## src/rtl/avg_sequencer.sv

```systemverilog
// Control FSM for the four-sample averaging datapath: load, history shift, sum into R0.
// Optional macro SAMPLE_CLEAR_EN: pulse clear in DONE when the sample counter reports 1000.
module avg_sequencer (
    input  logic       clk,
    input  logic       n_reset,
    input  logic       data_ready,
    input  logic       overflow,
    input  logic       one_k_samples,
    output logic       cnt_up,
    output logic       clear,
    output logic       modwait,
    output logic [2:0] op,
    output logic [3:0] src1,
    output logic [3:0] src2,
    output logic [3:0] dest,
    output logic       err
);

    localparam logic [3:0] S_IDLE  = 4'd0;
    localparam logic [3:0] S_STORE = 4'd1;
    localparam logic [3:0] S_SH1   = 4'd2;
    localparam logic [3:0] S_SH2   = 4'd3;
    localparam logic [3:0] S_SH3   = 4'd4;
    localparam logic [3:0] S_SH4   = 4'd5;
    localparam logic [3:0] S_ADD1  = 4'd6;
    localparam logic [3:0] S_ADD2  = 4'd7;
    localparam logic [3:0] S_ADD3  = 4'd8;
    localparam logic [3:0] S_DONE  = 4'd9;
    localparam logic [3:0] S_EIDLE = 4'd10;

    localparam logic [2:0] OP_NOP  = 3'd0;
    localparam logic [2:0] OP_COPY = 3'd1;
    localparam logic [2:0] OP_LOAD = 3'd2;
    localparam logic [2:0] OP_ADD  = 3'd3;

    logic [3:0] state_q;
    logic [3:0] state_d;

    // State register
    always_ff @(posedge clk or negedge n_reset) begin
        if (!n_reset) begin
            state_q <= S_IDLE;
        end else begin
            state_q <= state_d;
        end
    end

    // Next-state logic; overflow only matters during the ADD steps
    always_comb begin
        state_d = state_q;
        case (state_q)
            S_IDLE:  state_d = data_ready ? S_STORE : S_IDLE;
            S_STORE: state_d = data_ready ? S_SH1 : S_EIDLE;
            S_SH1:   state_d = S_SH2;
            S_SH2:   state_d = S_SH3;
            S_SH3:   state_d = S_SH4;
            S_SH4:   state_d = S_ADD1;
            S_ADD1:  state_d = overflow ? S_EIDLE : S_ADD2;
            S_ADD2:  state_d = overflow ? S_EIDLE : S_ADD3;
            S_ADD3:  state_d = overflow ? S_EIDLE : S_DONE;
            S_DONE:  state_d = S_IDLE;
            S_EIDLE: state_d = data_ready ? S_STORE : S_EIDLE;
            default: state_d = S_IDLE;
        endcase
    end

    // Output decode from the state register
    always_comb begin
        op      = OP_NOP;
        src1    = 4'd0;
        src2    = 4'd0;
        dest    = 4'd0;
        cnt_up  = 1'b0;
        modwait = 1'b1;
        err     = 1'b0;
        case (state_q)
            S_IDLE:  modwait = 1'b0;
            S_STORE: begin op = OP_LOAD; dest = 4'd5; end
            S_SH1:   begin op = OP_COPY; src1 = 4'd2; dest = 4'd1; end
            S_SH2:   begin op = OP_COPY; src1 = 4'd3; dest = 4'd2; end
            S_SH3:   begin op = OP_COPY; src1 = 4'd4; dest = 4'd3; end
            S_SH4:   begin op = OP_COPY; src1 = 4'd5; dest = 4'd4; cnt_up = 1'b1; end
            S_ADD1:  begin op = OP_ADD; src1 = 4'd1; src2 = 4'd2; dest = 4'd0; end
            S_ADD2:  begin op = OP_ADD; src1 = 4'd0; src2 = 4'd3; dest = 4'd0; end
            S_ADD3:  begin op = OP_ADD; src1 = 4'd0; src2 = 4'd4; dest = 4'd0; end
            S_DONE:  op = OP_NOP;
            S_EIDLE: begin modwait = 1'b0; err = 1'b1; end
            default: modwait = 1'b0;
        endcase
    end

`ifdef SAMPLE_CLEAR_EN
    // Counter wrap after the 1000th sample
    always_comb begin
        if (state_q == S_DONE) begin
            clear = one_k_samples;
        end else begin
            clear = 1'b0;
        end
    end
`else
    logic unused_one_k_s;
    assign unused_one_k_s = one_k_samples;
    assign clear          = 1'b0;
`endif

endmodule

```

## config.mk

```make
export PLATFORM = ihp-sg13g2
export DESIGN_NAME = avg_sequencer
export DESIGN_NICKNAME = d
export VERILOG_FILES = /design/src/rtl/avg_sequencer.sv
export SDC_FILE = /design/constraint.sdc
export NUM_CORES = 1
export LEC_CHECK = 0
export BUFFER_PORTS_ARGS = -buffer_cell sg13g2_buf_4
export CAP_MARGIN = 30
export CELL_PAD_IN_SITES_DETAIL_PLACEMENT = 2
export CELL_PAD_IN_SITES_GLOBAL_PLACEMENT = 2
export CORE_AREA = 35 35 98 101
export DETAILED_ROUTE_END_ITERATION = 8
export DIE_AREA = 0 0 133 136
export GPL_ROUTABILITY_DRIVEN = 0
export GPL_TIMING_DRIVEN = 0
export PLACE_DENSITY = 0.72
export SLEW_MARGIN = 30
export SYNTH_ARGS = -nofsm -noshare
export SYNTH_HDL_FRONTEND = slang
export SYNTH_SLANG_ARGS = --single-unit
```

## constraint.sdc

```tcl
create_clock -name clk -period 0.8 [get_ports clk]
set_input_delay 0.12 -clock clk [delete_from_list [all_inputs] [get_ports clk]]
set_output_delay 0.12 -clock clk [all_outputs]
set_load 0.005 [all_outputs]
```

==> results by group, run 1 <==
Clock network
  – Hold-fix buffers at CTS: 0
  – TritonCTS clock tree: built
  – CTS buffer count: 3
  – CTS Sinks: 4
  – Clock buffer depth: 2
  – Clock transition at path regs: 0.03 ns
  – Clock Latency Late Sink: 0.14 ns
  – CTS root buf: buf_2
  – Number of H-tree levels: 1

Yosys
  – Synth unique cells: 25
  – XOR/XNOR share of the synthesized area: 0.0166
  – Top_reg_cell synth: dfrbpq_1
  – Mapped Cells: 72
  – Dominant cells by area after synthesis: dfrbpq_1 22%, buf_8 11%, and2_1 7.2%, a21oi_1 6.2%, o21ai_1 6.2%
  – Yosys warns: 1
  – Post-Syn Area: 876 um2
  – Yosys reg bits: 4
  – Post-synth top cells: 7 x and2_1, 6 x a21oi_1, 6 x nor2_1, 6 x o21ai_1
  – Largest family of logic cells by synthesized area: simple AND/OR/NAND/NOR gates
  – Post-synthesis compound-gate area fraction: 0.161
  – Post-synthesis mux area share: 0
  – Register area share after synthesis: 0.224
  – Yosys top cell by area: dfrbpq_1
  – Synth top area share: 0.224
  – Top-count cell post-synth: and2_1
  – Simple-Gate Fraction of Synth Area: 0.395
  – Synth Area per Inst: 12.2 um2

Power
  – Maximum vdd drop: 20.7 mV
  – Tot Pwr: 2.68 mW
  – Power per cell area: 1680 mW/mm2
  – Static leakage: 152 nW

GRT
  – GRT Metal2 Usage: 0.0667
  – GR Util Metal4: 0
  – Metal3 usage: 0.0397
  – Total track usage: 0.0258
  – Vias in the first global route: 660
  – First-pass GRT wire length: 5080 um
  – Overflow left after global routing: 0
  – Initial antenna violation count: 0
  – Most used routing layer in global routing: Metal2
  – Largest net degree at the start of global routing: 9

STA
  – Final Hold Violating Endpoints: 0
  – FMAX: 965 MHz
  – Slew HR: 0.943
  – Final min period: 1.04 ns
  – Max-fanout violation count: 0
  – Final number of max-transition violations: 0
  – RSZ-0062 raised after global routing: true
  – Fin crit share: 1.30
  – Clock skew after layout: 0.000615 ns
  – Post-route setup slack: -0.236 ns
  – Worst Tran Pin Value: 0.144 ns
  – Setup Viol. Count Final: 16

Finish
  – Largest Register: state_q
  – Regs by FF count: state_q (4)
  – Max reg flops: 4
  – # diodes: 0
  – Final nets: 127
  – Synthesis-to-layout area growth: 81.8%
  – Share of post-route cells with drive strength above 1: 0.408

Outcome
  – Failing checks: setup timing
  – Run status: complete, but fails checks

Die
  – Core outline area: 0.00380 mm2
  – Die ar.: 0.0181 mm2
  – Die X-Extent: 133 um
  – Top Ports: 24
  – Row Count: 16
  – Die Y: 136 um
  – Tap cells: 0
  – Starting Density: 0.230

Critical path
  – Kind of critical path: register to primary output
  – Critical Path RT: 0.68 ns
  – Worst r2r src: state_q[2]
  – Arrival time at the worst endpoint: 0.92 ns
  – Worst Setup SP: state_q[0]
  – CP Max Fanout: 8
  – Critical path launch point type: register
  – Worst setup EP type: primary output

Drt
  – Via Count: 629
  – Residual DRC: 0
  – Routed wl Metal3: 1470 um
  – Final wirelength: 3690 um
  – DR iter-0 viols: 16
  – Drt via density: 5.24
  – WL/cell: 30.7 um
  – Pre-Repair DR Iteration Count: 4
  – Metal2 WL: 2190 um
  – DR WL Metal4: 27 um
  – DRT antenna net count: 0

Placed design
  – Port Buffers: 17
  – Place WS: -0.398 ns
  – Post-DP HPWL: 2410 um

Job
  – Max Cap Viol: 0

Hold path
  – Hold Crit Class: input pin to async pin
power breakdown:
group	total [mW]	switching, mW	internal [mW]
combinational	2.03	0.792	1.24
clock	0.128	0.0546	0.0732
sequential	0.521	0.108	0.413
total	2.68	0.955	1.72
critical path: stages (launching register included):
cell      delay, ns
dfrbpq_2       0.21
buf_8          0.09
buf_8          0.08
nor2b_2        0.09
o21ai_1        0.11
nand2b_1       0.10
buf_4          0.09
final cells by class:
class                   instances  area (um2)
repair buffers                 43         597
fillers                       262        2210
inverters                       3        20.0
plain buffers                   9         174
clock buffers                   3        27.2
multi-input cells              53         535
flip-flops and latches          4         203
tie cells                       5        36.3
timing repair:
| action | in CTS | in global routing |
|---|---|---|
| resized for setup | 27 | 16 |
| setup endpoints to repair | 18 | 18 |
| setup buffers | 16 | 8 |
| pin swaps | 12 | 9 |
| gates cloned | 0 | 0 |
layout by cell type, fill, tap and decap left out, drive strengths merged:
cell	instances
nor2	7
inv	3
nor4	2
nand3b	3
o21ai	6
nor3	1
xor2	1
nand3	2
buf	55
or3	1
nand2	5
nor2b	4
dfrbpq	4
or2	2
nand2b	2
a21oi	6
a22oi	3
and3	1
and2	7
tielo	5
final timing paths:
path / endpoint / slack, ns / cells after the start
setup / recovery: op[1] / -0.24 / 6
hold / removal: state_q[1] / 0.17 / 1
setup reg to reg: state_q[0] / -0.12 / 5
hold reg to reg: state_q[2] / 0.44 / 3
max in group asynchronous: state_q[2] / 0.61 / 1
min in group clk: state_q[1] / 0.22 / 3
stage by stage:
stage | TNS (ns) | utilization | hold slack (ns) | area [um2] | std cells
6_report | -2.24 | 0.419 | 0.171 | 1590 | 120
3_5_place_dp | -3.79 | 0.313 | 0.312 | 1190 | 98
5_1_grt | -3.16 | 0.419 | 0.165 | 1590 | 120
3_3_place_gp | -0.144 | 0.303 | 0.311 | 1150 | 93
4_1_cts | -2.62 | 0.399 | 0.168 | 1520 | 115
2_1_floorplan | 0 | - | 0.217 | 905 | 76
cells by family (layout without fill, tap and decap cells):
kind of cell           count (synthesis)  count (layout)
XOR/XNOR                               1               1
AO/OA/AOI/OAI                         15              15
buffers and inverters                 14              58
AND/OR/NAND/NOR                       37              37
other                                  1               5
flip-flops                             4               4
routing by layer:
metal | vias up | part of all wire
Metal2 | 292 | 0.59
Metal1 | 330 | -
Metal5 | - | 0
Metal4 | 0 | 0.0073
Metal3 | 7 | 0.40
Power figures use the tool's default switching activity.
==> run 2, diff against run 1 <==
--- a/config.mk
+++ b/config.mk
@@ -7,7 +7,7 @@
 export LEC_CHECK = 0
 export BUFFER_PORTS_ARGS = -buffer_cell sg13g2_buf_4
 export CAP_MARGIN = 30
-export CELL_PAD_IN_SITES_DETAIL_PLACEMENT = 2
+export CELL_PAD_IN_SITES_DETAIL_PLACEMENT = 1
 export CELL_PAD_IN_SITES_GLOBAL_PLACEMENT = 2
 export CORE_AREA = 35 35 98 101
 export DETAILED_ROUTE_END_ITERATION = 8
==> run 2 against run 1 <==
- the run still ends with setup timing unresolved
- global-route usage is 0.27 points lower
- total power decreased by 2.5%
- cell count stayed put
- register-to-register slack gained 0.03 ns
- sequential power fell by 6.7%
- setup slack improved by 0.057 ns
- non-clock buffer count unchanged
- die area is the same
- first-iteration DRC count fell by 75%
- sequential cell count is the same
- largest power group unchanged
==> results by group, run 2 (synthesized netlist as in run 1, its figures left out) <==
Outcome
  – Run status: complete, but fails checks (unchanged)
  – Failing checks: setup timing (unchanged)

STA
  – Final number of max-transition violations: 0 (unchanged)
  – Clock skew after layout: 0.000840 ns (was 0.000615 ns)
  – RSZ-0062 raised after global routing: true (unchanged)
  – Max-fanout violation count: 0 (unchanged)
  – Slew HR: 0.948 (was 0.943)
  – Setup Viol. Count Final: 16 (unchanged)
  – Final min period: 0.979 ns (was 1.04 ns)
  – Worst Tran Pin Value: 0.130 ns (was 0.144 ns)
  – Fin crit share: 1.22 (was 1.30)
  – FMAX: 1020 MHz (was 965 MHz)
  – Post-route setup slack: -0.179 ns (was -0.236 ns)
  – WHS: 0.172 ns (was 0.171 ns)
  – Final Hold Violating Endpoints: 0 (unchanged)

Die
  – Die Y: 136 um (unchanged)
  – Tap cells: 0 (unchanged)
  – Core outline area: 0.00380 mm2 (unchanged)
  – Die X-Extent: 133 um (unchanged)
  – Die ar.: 0.0181 mm2 (unchanged)
  – Starting Density: 0.230 (unchanged)
  – Row Count: 16 (unchanged)
  – Top Ports: 24 (unchanged)

Clock network
  – Clock Latency Late Sink: 0.13 ns (was 0.14 ns)
  – TritonCTS clock tree: built (unchanged)
  – CTS Sinks: 4 (unchanged)
  – Number of H-tree levels: 1 (unchanged)
  – CTS buffer count: 3 (unchanged)
  – CTS root buf: buf_2 (unchanged)
  – Clock buffer depth: 2 (unchanged)
  – Clock transition at path regs: 0.03 ns (about the same)
  – Hold-fix buffers at CTS: 0 (unchanged)

Finish
  – Final core occ: 0.424 (was 0.419)
  – # diodes: 0 (unchanged)
  – Final nets: 127 (unchanged)
  – Largest Register: state_q (unchanged)
  – Synthesis-to-layout area growth: 84.1% (was 81.8%)
  – Multi-input gate area: 546 um2 (was 535 um2)
  – Max reg flops: 4 (unchanged)
  – Commonest non-fill, non-tap cells in the layout: 20 x buf_1, 14 x buf_4, 9 x buf_2, 8 x buf_8 (was 21 x buf_1, 14 x buf_4, 8 x buf_8, 8 x buf_2)
  – Share of post-route cells with drive strength above 1: 0.417 (was 0.408)
  – Filler cell count: 290 (was 262)
  – Regs by FF count: state_q (4) (unchanged)
  – Commonest non-fill, non-tap cell in the layout: buf_1 (unchanged)
  – Storage cell area: 201 um2 (was 203 um2)

Drt
  – Drt via density: 5.01 (was 5.24)
  – Pre-Repair DR Iteration Count: 2 (was 4)
  – WL/cell: 26.8 um (was 30.7 um)
  – Via Count: 601 (was 629)
  – DRT antenna net count: 0 (unchanged)
  – Residual DRC: 0 (unchanged)
  – DR iter-0 viols: 4 (was 16)
  – Final wirelength: 3210 um (was 3690 um)

Placed design
  – Port Buffers: 17 (unchanged)
  – Place WS: -0.394 ns (was -0.398 ns)
  – Post-DP HPWL: 2340 um (was 2410 um)

Critical path
  – CP Cell Sequence: nor2b_2, and2_2, nand2b_1, buf_4 (was buf_8, buf_8, nor2b_2, o21ai_1, nand2b_1, buf_4)
  – Kind of critical path: register to primary output (unchanged)
  – Reg-to-reg slack, setup: -0.09 ns (was -0.12 ns)
  – Worst Setup SP: state_q[2] (was state_q[0])
  – Arrival time at the worst endpoint: 0.86 ns (was 0.92 ns)
  – CP max-delay cell: dfrbpq_2 (unchanged)
  – CP bufs+invs: 1 (was 3)
  – CP top delay family: simple AND/OR/NAND/NOR gates (was buffers and inverters)
  – Worst r2r src: state_q[2] (unchanged)
  – Crit path capture: op[1] (unchanged)
  – Critical Path RT: 0.68 ns (about the same)
  – Number of cells on the critical path: 4 (was 6)
  – R2R cell count: 5 (unchanged)
  – Critical path launch point type: register (unchanged)
  – Worst setup EP type: primary output (unchanged)
  – Slowest stage delay, CP: 0.24 ns (was 0.21 ns)
  – Reg2reg end: state_q[1] (was state_q[0])
  – CP Max Fanout: 6 (was 8)

Power
  – Power per cell area: 1620 mW/mm2 (was 1680 mW/mm2)
  – Tot Pwr: 2.61 mW (was 2.68 mW)
  – Static leakage: 142 nW (was 152 nW)
  – Maximum vdd drop: 9.67 mV (was 20.7 mV)

GRT
  – Largest net degree at the start of global routing: 9 (unchanged)
  – Vias in the first global route: 640 (was 660)
  – Initial antenna violation count: 0 (unchanged)
  – First-pass GRT wire length: 4580 um (was 5080 um)
  – Total track usage: 0.0231 (was 0.0258)
  – Overflow left after global routing: 0 (unchanged)

Hold path
  – Hold Crit Class: input pin to async pin (unchanged)

Job
  – Max Cap Viol: 0 (unchanged)
==> run 2: how the worst min path moves through the flow <==
stage             from  depth (start not counted)    endpoint
2_1_floorplan  n_reset                          0  state_q[0]
3_3_place_gp   n_reset                          1  state_q[3]
3_5_place_dp   n_reset                          1  state_q[3]
4_1_cts        n_reset                          1  state_q[3]
5_1_grt        n_reset                          1  state_q[3]
6_report       n_reset                          1  state_q[3]
==> run 2: timing repair <==
action,CTS,global route
endpoints found under the hold margin,0,0
pin swaps,9,10
endpoints found under the setup margin,18,18
setup buffers,15,9
gates resized for setup,33,12
==> run 2: layout make-up <==
cell class | instances | area share
Clock buffer | 3 | 0.0169
Timing Repair Buffer | 42 | 0.366
Buffer | 10 | 0.114
Inverter | 3 | 0.0180
Sequential cell | 4 | 0.125
Tie cell | 5 | 0.0225
Multi-Input combinational cell | 53 | 0.339
==> run 2: stage by stage <==
stage / TNS (ns) / instance area, um2 / std cells
2_1_floorplan: 0 / 905 / 76
3_3_place_gp: -0.144 / 1150 / 93
3_5_place_dp: -3.73 / 1190 / 98
4_1_cts: -2.39 / 1550 / 115
5_1_grt: -2.99 / 1610 / 120
6_report: -2.00 / 1610 / 120
==> run 2: worst register-to-register path, stage by stage (launching register included) <==
cell,delay [ns]
dfrbpq_2,0.24
nor2b_2,0.17
buf_2,0.10
buf_2,0.07
a22oi_1,0.07
a22oi_1,0.10
==> run 2: where the power goes <==
part	total, mW	switching (mW)	internal, mW
Sequential	0.486	0.0762	0.409
Clock	0.124	0.0512	0.0731
Combinational	2.00	0.768	1.23
Total	2.61	0.895	1.71
==> run 2: layer usage <==
metal,vias to the layer above,routed length [um],global-route usage
Metal1,330,-,-
Metal2,269,1900,0.0596
Metal3,2,1300,0.0358
Metal4,0,4,0
Metal5,-,0,0
==> run 3, diff against run 2 <==
--- a/config.mk
+++ b/config.mk
@@ -14,7 +14,7 @@
 export DIE_AREA = 0 0 133 136
 export GPL_ROUTABILITY_DRIVEN = 0
 export GPL_TIMING_DRIVEN = 0
-export PLACE_DENSITY = 0.72
+export PLACE_DENSITY = 0.69
 export SLEW_MARGIN = 30
 export SYNTH_ARGS = -nofsm -noshare
 export SYNTH_HDL_FRONTEND = slang
==> constraint.sdc (replaced) <==
create_clock -name clk -period 1.1 [get_ports clk]
set_input_delay 0.165 -clock clk [delete_from_list [all_inputs] [get_ports clk]]
set_output_delay 0.165 -clock clk [all_outputs]
set_load 0.005 [all_outputs]
==> run 3 against run 2 <==
- the run now ends clean
- sequential share of layout area up 1.5 points
- core utilization down 4.5 points
- combinational power down 37%
- critical path type unchanged
- cell area down 11%
- critical endpoint is now dest[1]
- clock power down 27%
- cell count down 8.3%
- die area unchanged
- sequential power down 26%
- clock skew about the same
- sequential cell count unchanged
- setup slack better by 0.21 ns
==> results by group, run 3 (synthesized netlist as in run 1, its figures left out) <==
STA
  – RSZ-0062 raised after global routing: true (unchanged)
  – Clock skew after layout: 0.00107 ns (was 0.000840 ns)
  – Final number of max-transition violations: 0 (unchanged)
  – Fin crit share: 0.969
  – Final min period: 1.07 ns
  – Worst Tran Pin Value: 0.137 ns (was 0.130 ns)
  – Max-fanout violation count: 0 (unchanged)
  – Setup Viol. Count Final: 0 (was 16)
  – FMAX: 938 MHz
  – Slew HR: 0.945 (was 0.948)
  – Final Hold Violating Endpoints: 0 (unchanged)

Drt
  – Via Count: 565 (was 601)
  – Residual DRC: 0 (unchanged)
  – Metal2 WL: 1750 um (was 1900 um)
  – Final wirelength: 2990 um (was 3210 um)
  – DR iter-0 viols: 15 (was 4)
  – Pre-Repair DR Iteration Count: 3 (was 2)
  – DRT antenna net count: 0 (unchanged)
  – Drt via density: 5.14 (was 5.01)
  – Routed wl Metal3: 1240 um (was 1300 um)
  – WL/cell: 27.2 um (was 26.8 um)
  – DR WL Metal4: 0 um (was 4 um)

Power
  – Power per cell area: 1190 mW/mm2 (was 1620 mW/mm2)
  – Maximum vdd drop: 5.89 mV (was 9.67 mV)
  – Static leakage: 150 nW (was 142 nW)

Critical path
  – Critical Path RT: 0.94 ns (was 0.68 ns)
  – Critical path launch point type: register (unchanged)
  – CP Max Fanout: 8 (was 6)
  – Worst setup EP type: primary output (unchanged)
  – Arrival time at the worst endpoint: 0.90 ns (was 0.86 ns)
  – Kind of critical path: register to primary output (unchanged)

Die
  – Die ar.: 0.0181 mm2 (unchanged)
  – Die X-Extent: 133 um (unchanged)
  – Row Count: 16 (unchanged)
  – Top Ports: 24 (unchanged)
  – Core outline area: 0.00380 mm2 (unchanged)
  – Die Y: 136 um (unchanged)
  – Starting Density: 0.230 (unchanged)
  – Tap cells: 0 (unchanged)

Finish
  – Share of post-route cells with drive strength above 1: 0.373 (was 0.417)
  – Final Non-Filler Cells: 110 (was 120)
  – Regs by FF count: state_q (4) (unchanged)
  – Synthesis-to-layout area growth: 64.6% (was 84.1%)
  – Storage cell area: 201 um2 (unchanged)
  – Final core occ: 0.379 (was 0.424)
  – Largest Register: state_q (unchanged)
  – Commonest non-fill, non-tap cell in the layout: buf_4 (was buf_1)
  – Multi-input gate area: 523 um2 (was 546 um2)
  – Final nets: 117 (was 127)
  – # diodes: 0 (unchanged)
  – Commonest non-fill, non-tap cells in the layout: 21 x buf_4, 14 x buf_1, 7 x and2_1, 6 x o21ai_1, 6 x nor2_1 (was 20 x buf_1, 14 x buf_4, 9 x buf_2, 8 x buf_8)
  – Filler cell count: 291 (was 290)
  – Max reg flops: 4 (unchanged)

GRT
  – Most used routing layer in global routing: Metal2 (unchanged)
  – Vias in the first global route: 579 (was 640)
  – GR Util Metal4: 0 (unchanged)
  – Largest net degree at the start of global routing: 9 (unchanged)
  – GRT Metal2 Usage: 0.0550 (was 0.0596)
  – Metal3 usage: 0.0340 (was 0.0358)
  – Total track usage: 0.0216 (was 0.0231)
  – Initial antenna violation count: 0 (unchanged)
  – Overflow left after global routing: 0 (unchanged)
  – First-pass GRT wire length: 4240 um (was 4580 um)

Clock network
  – Number of H-tree levels: 1 (unchanged)
  – CTS root buf: buf_2 (unchanged)
  – Clock buffer depth: 2 (unchanged)
  – TritonCTS clock tree: built (unchanged)
  – Hold-fix buffers at CTS: 0 (unchanged)
  – CTS Sinks: 4 (unchanged)
  – Clock transition at path regs: 0.03 ns (about the same)
  – CTS buffer count: 3 (unchanged)
  – Clock Latency Late Sink: 0.14 ns (was 0.13 ns)

Placed design
  – Placed instance count: 98 (unchanged)
  – Post-DP HPWL: 2350 um (was 2340 um)
  – Port Buffers: 17 (unchanged)

Hold path
  – Hold Crit Class: input pin to async pin (unchanged)

Job
  – Max Cap Viol: 0 (unchanged)

Outcome
  – Run status: finished clean (was complete, but fails checks)
[run 3: cell types whose count changed in the layout (fill, tap and decap cells not counted), moves of 2 or more]
cell    previous run  this run
buf_4             14        21
buf_1             20        14
buf_2              9         3
buf_8              8         4
and2_1             5         7
and2_2             2         0
[run 3: power by group]
part | switching (mW) | total, mW | internal [mW]
clock | 0.0378 | 0.0911 | 0.0532
combinational | 0.498 | 1.27 | 0.770
sequential | 0.0600 | 0.358 | 0.298
[run 3: area by class of cell]
cell class,count,share of cell area
clock buffers,3,0.0189
tie cells,5,0.0252
flip-flops and latches,4,0.140
multi-input cells,53,0.362
inverters,3,0.0126
plain buffers,10,0.122
repair buffers,32,0.319
[run 3: worst max-delay path, stage by stage, from the launching register on]
cell and delay, ns:
dfrbpq_2 0.21, buf_16 0.09, buf_16 0.07, buf_16 0.07, nand3b_1 0.14, a21oi_2 0.09, buf_4 0.10
[run 3: path summary, 6_finish.rpt]
| check | start | endpoint | slack [ns] | depth (start not counted) |
|---|---|---|---|---|
| min in group clk | overflow | state_q[1] | 0.25 | 3 |
| max in group asynchronous | n_reset | state_q[2] | 0.87 | 1 |
| worst min-delay path | n_reset | state_q[1] | 0.21 | 1 |
| worst min register to register | state_q[0] | state_q[0] | 0.37 | 2 |
| worst max register to register | state_q[2] | state_q[2] | 0.17 | 7 |
| worst max-delay path | state_q[2] | dest[1] | 0.03 | 6 |
[run 3: repair_timing]
item,CTS,global route
setup endpoints to repair,13,5
setup buffers,1,9
resized for setup,16,8
pin swaps,4,3
[run 3: layer usage]
layer | vias up | part of all wire
Metal1 | 310 | -
Metal2 | 255 | 0.59
Metal3 | 0 | 0.41
Metal4 | 0 | 0
Metal5 | - | 0
[run 3: stage by stage]
stage / area [um2] / TNS (ns) / hold WS, ns / setup slack, ns / total power [mW]
floorplan: 905 / 0 / 0.262 / 0.374 / 0.886
global placement: 1150 / 0 / 0.356 / 0.197 / 1.32
detailed placement: 1190 / -0.328 / 0.357 / -0.118 / 1.36
CTS: 1290 / 0 / 0.212 / 0.00658 / 1.56
global route: 1440 / -0.0208 / 0.204 / -0.0109 / 1.85
finish: 1440 / 0 / 0.213 / 0.0338 / 1.72
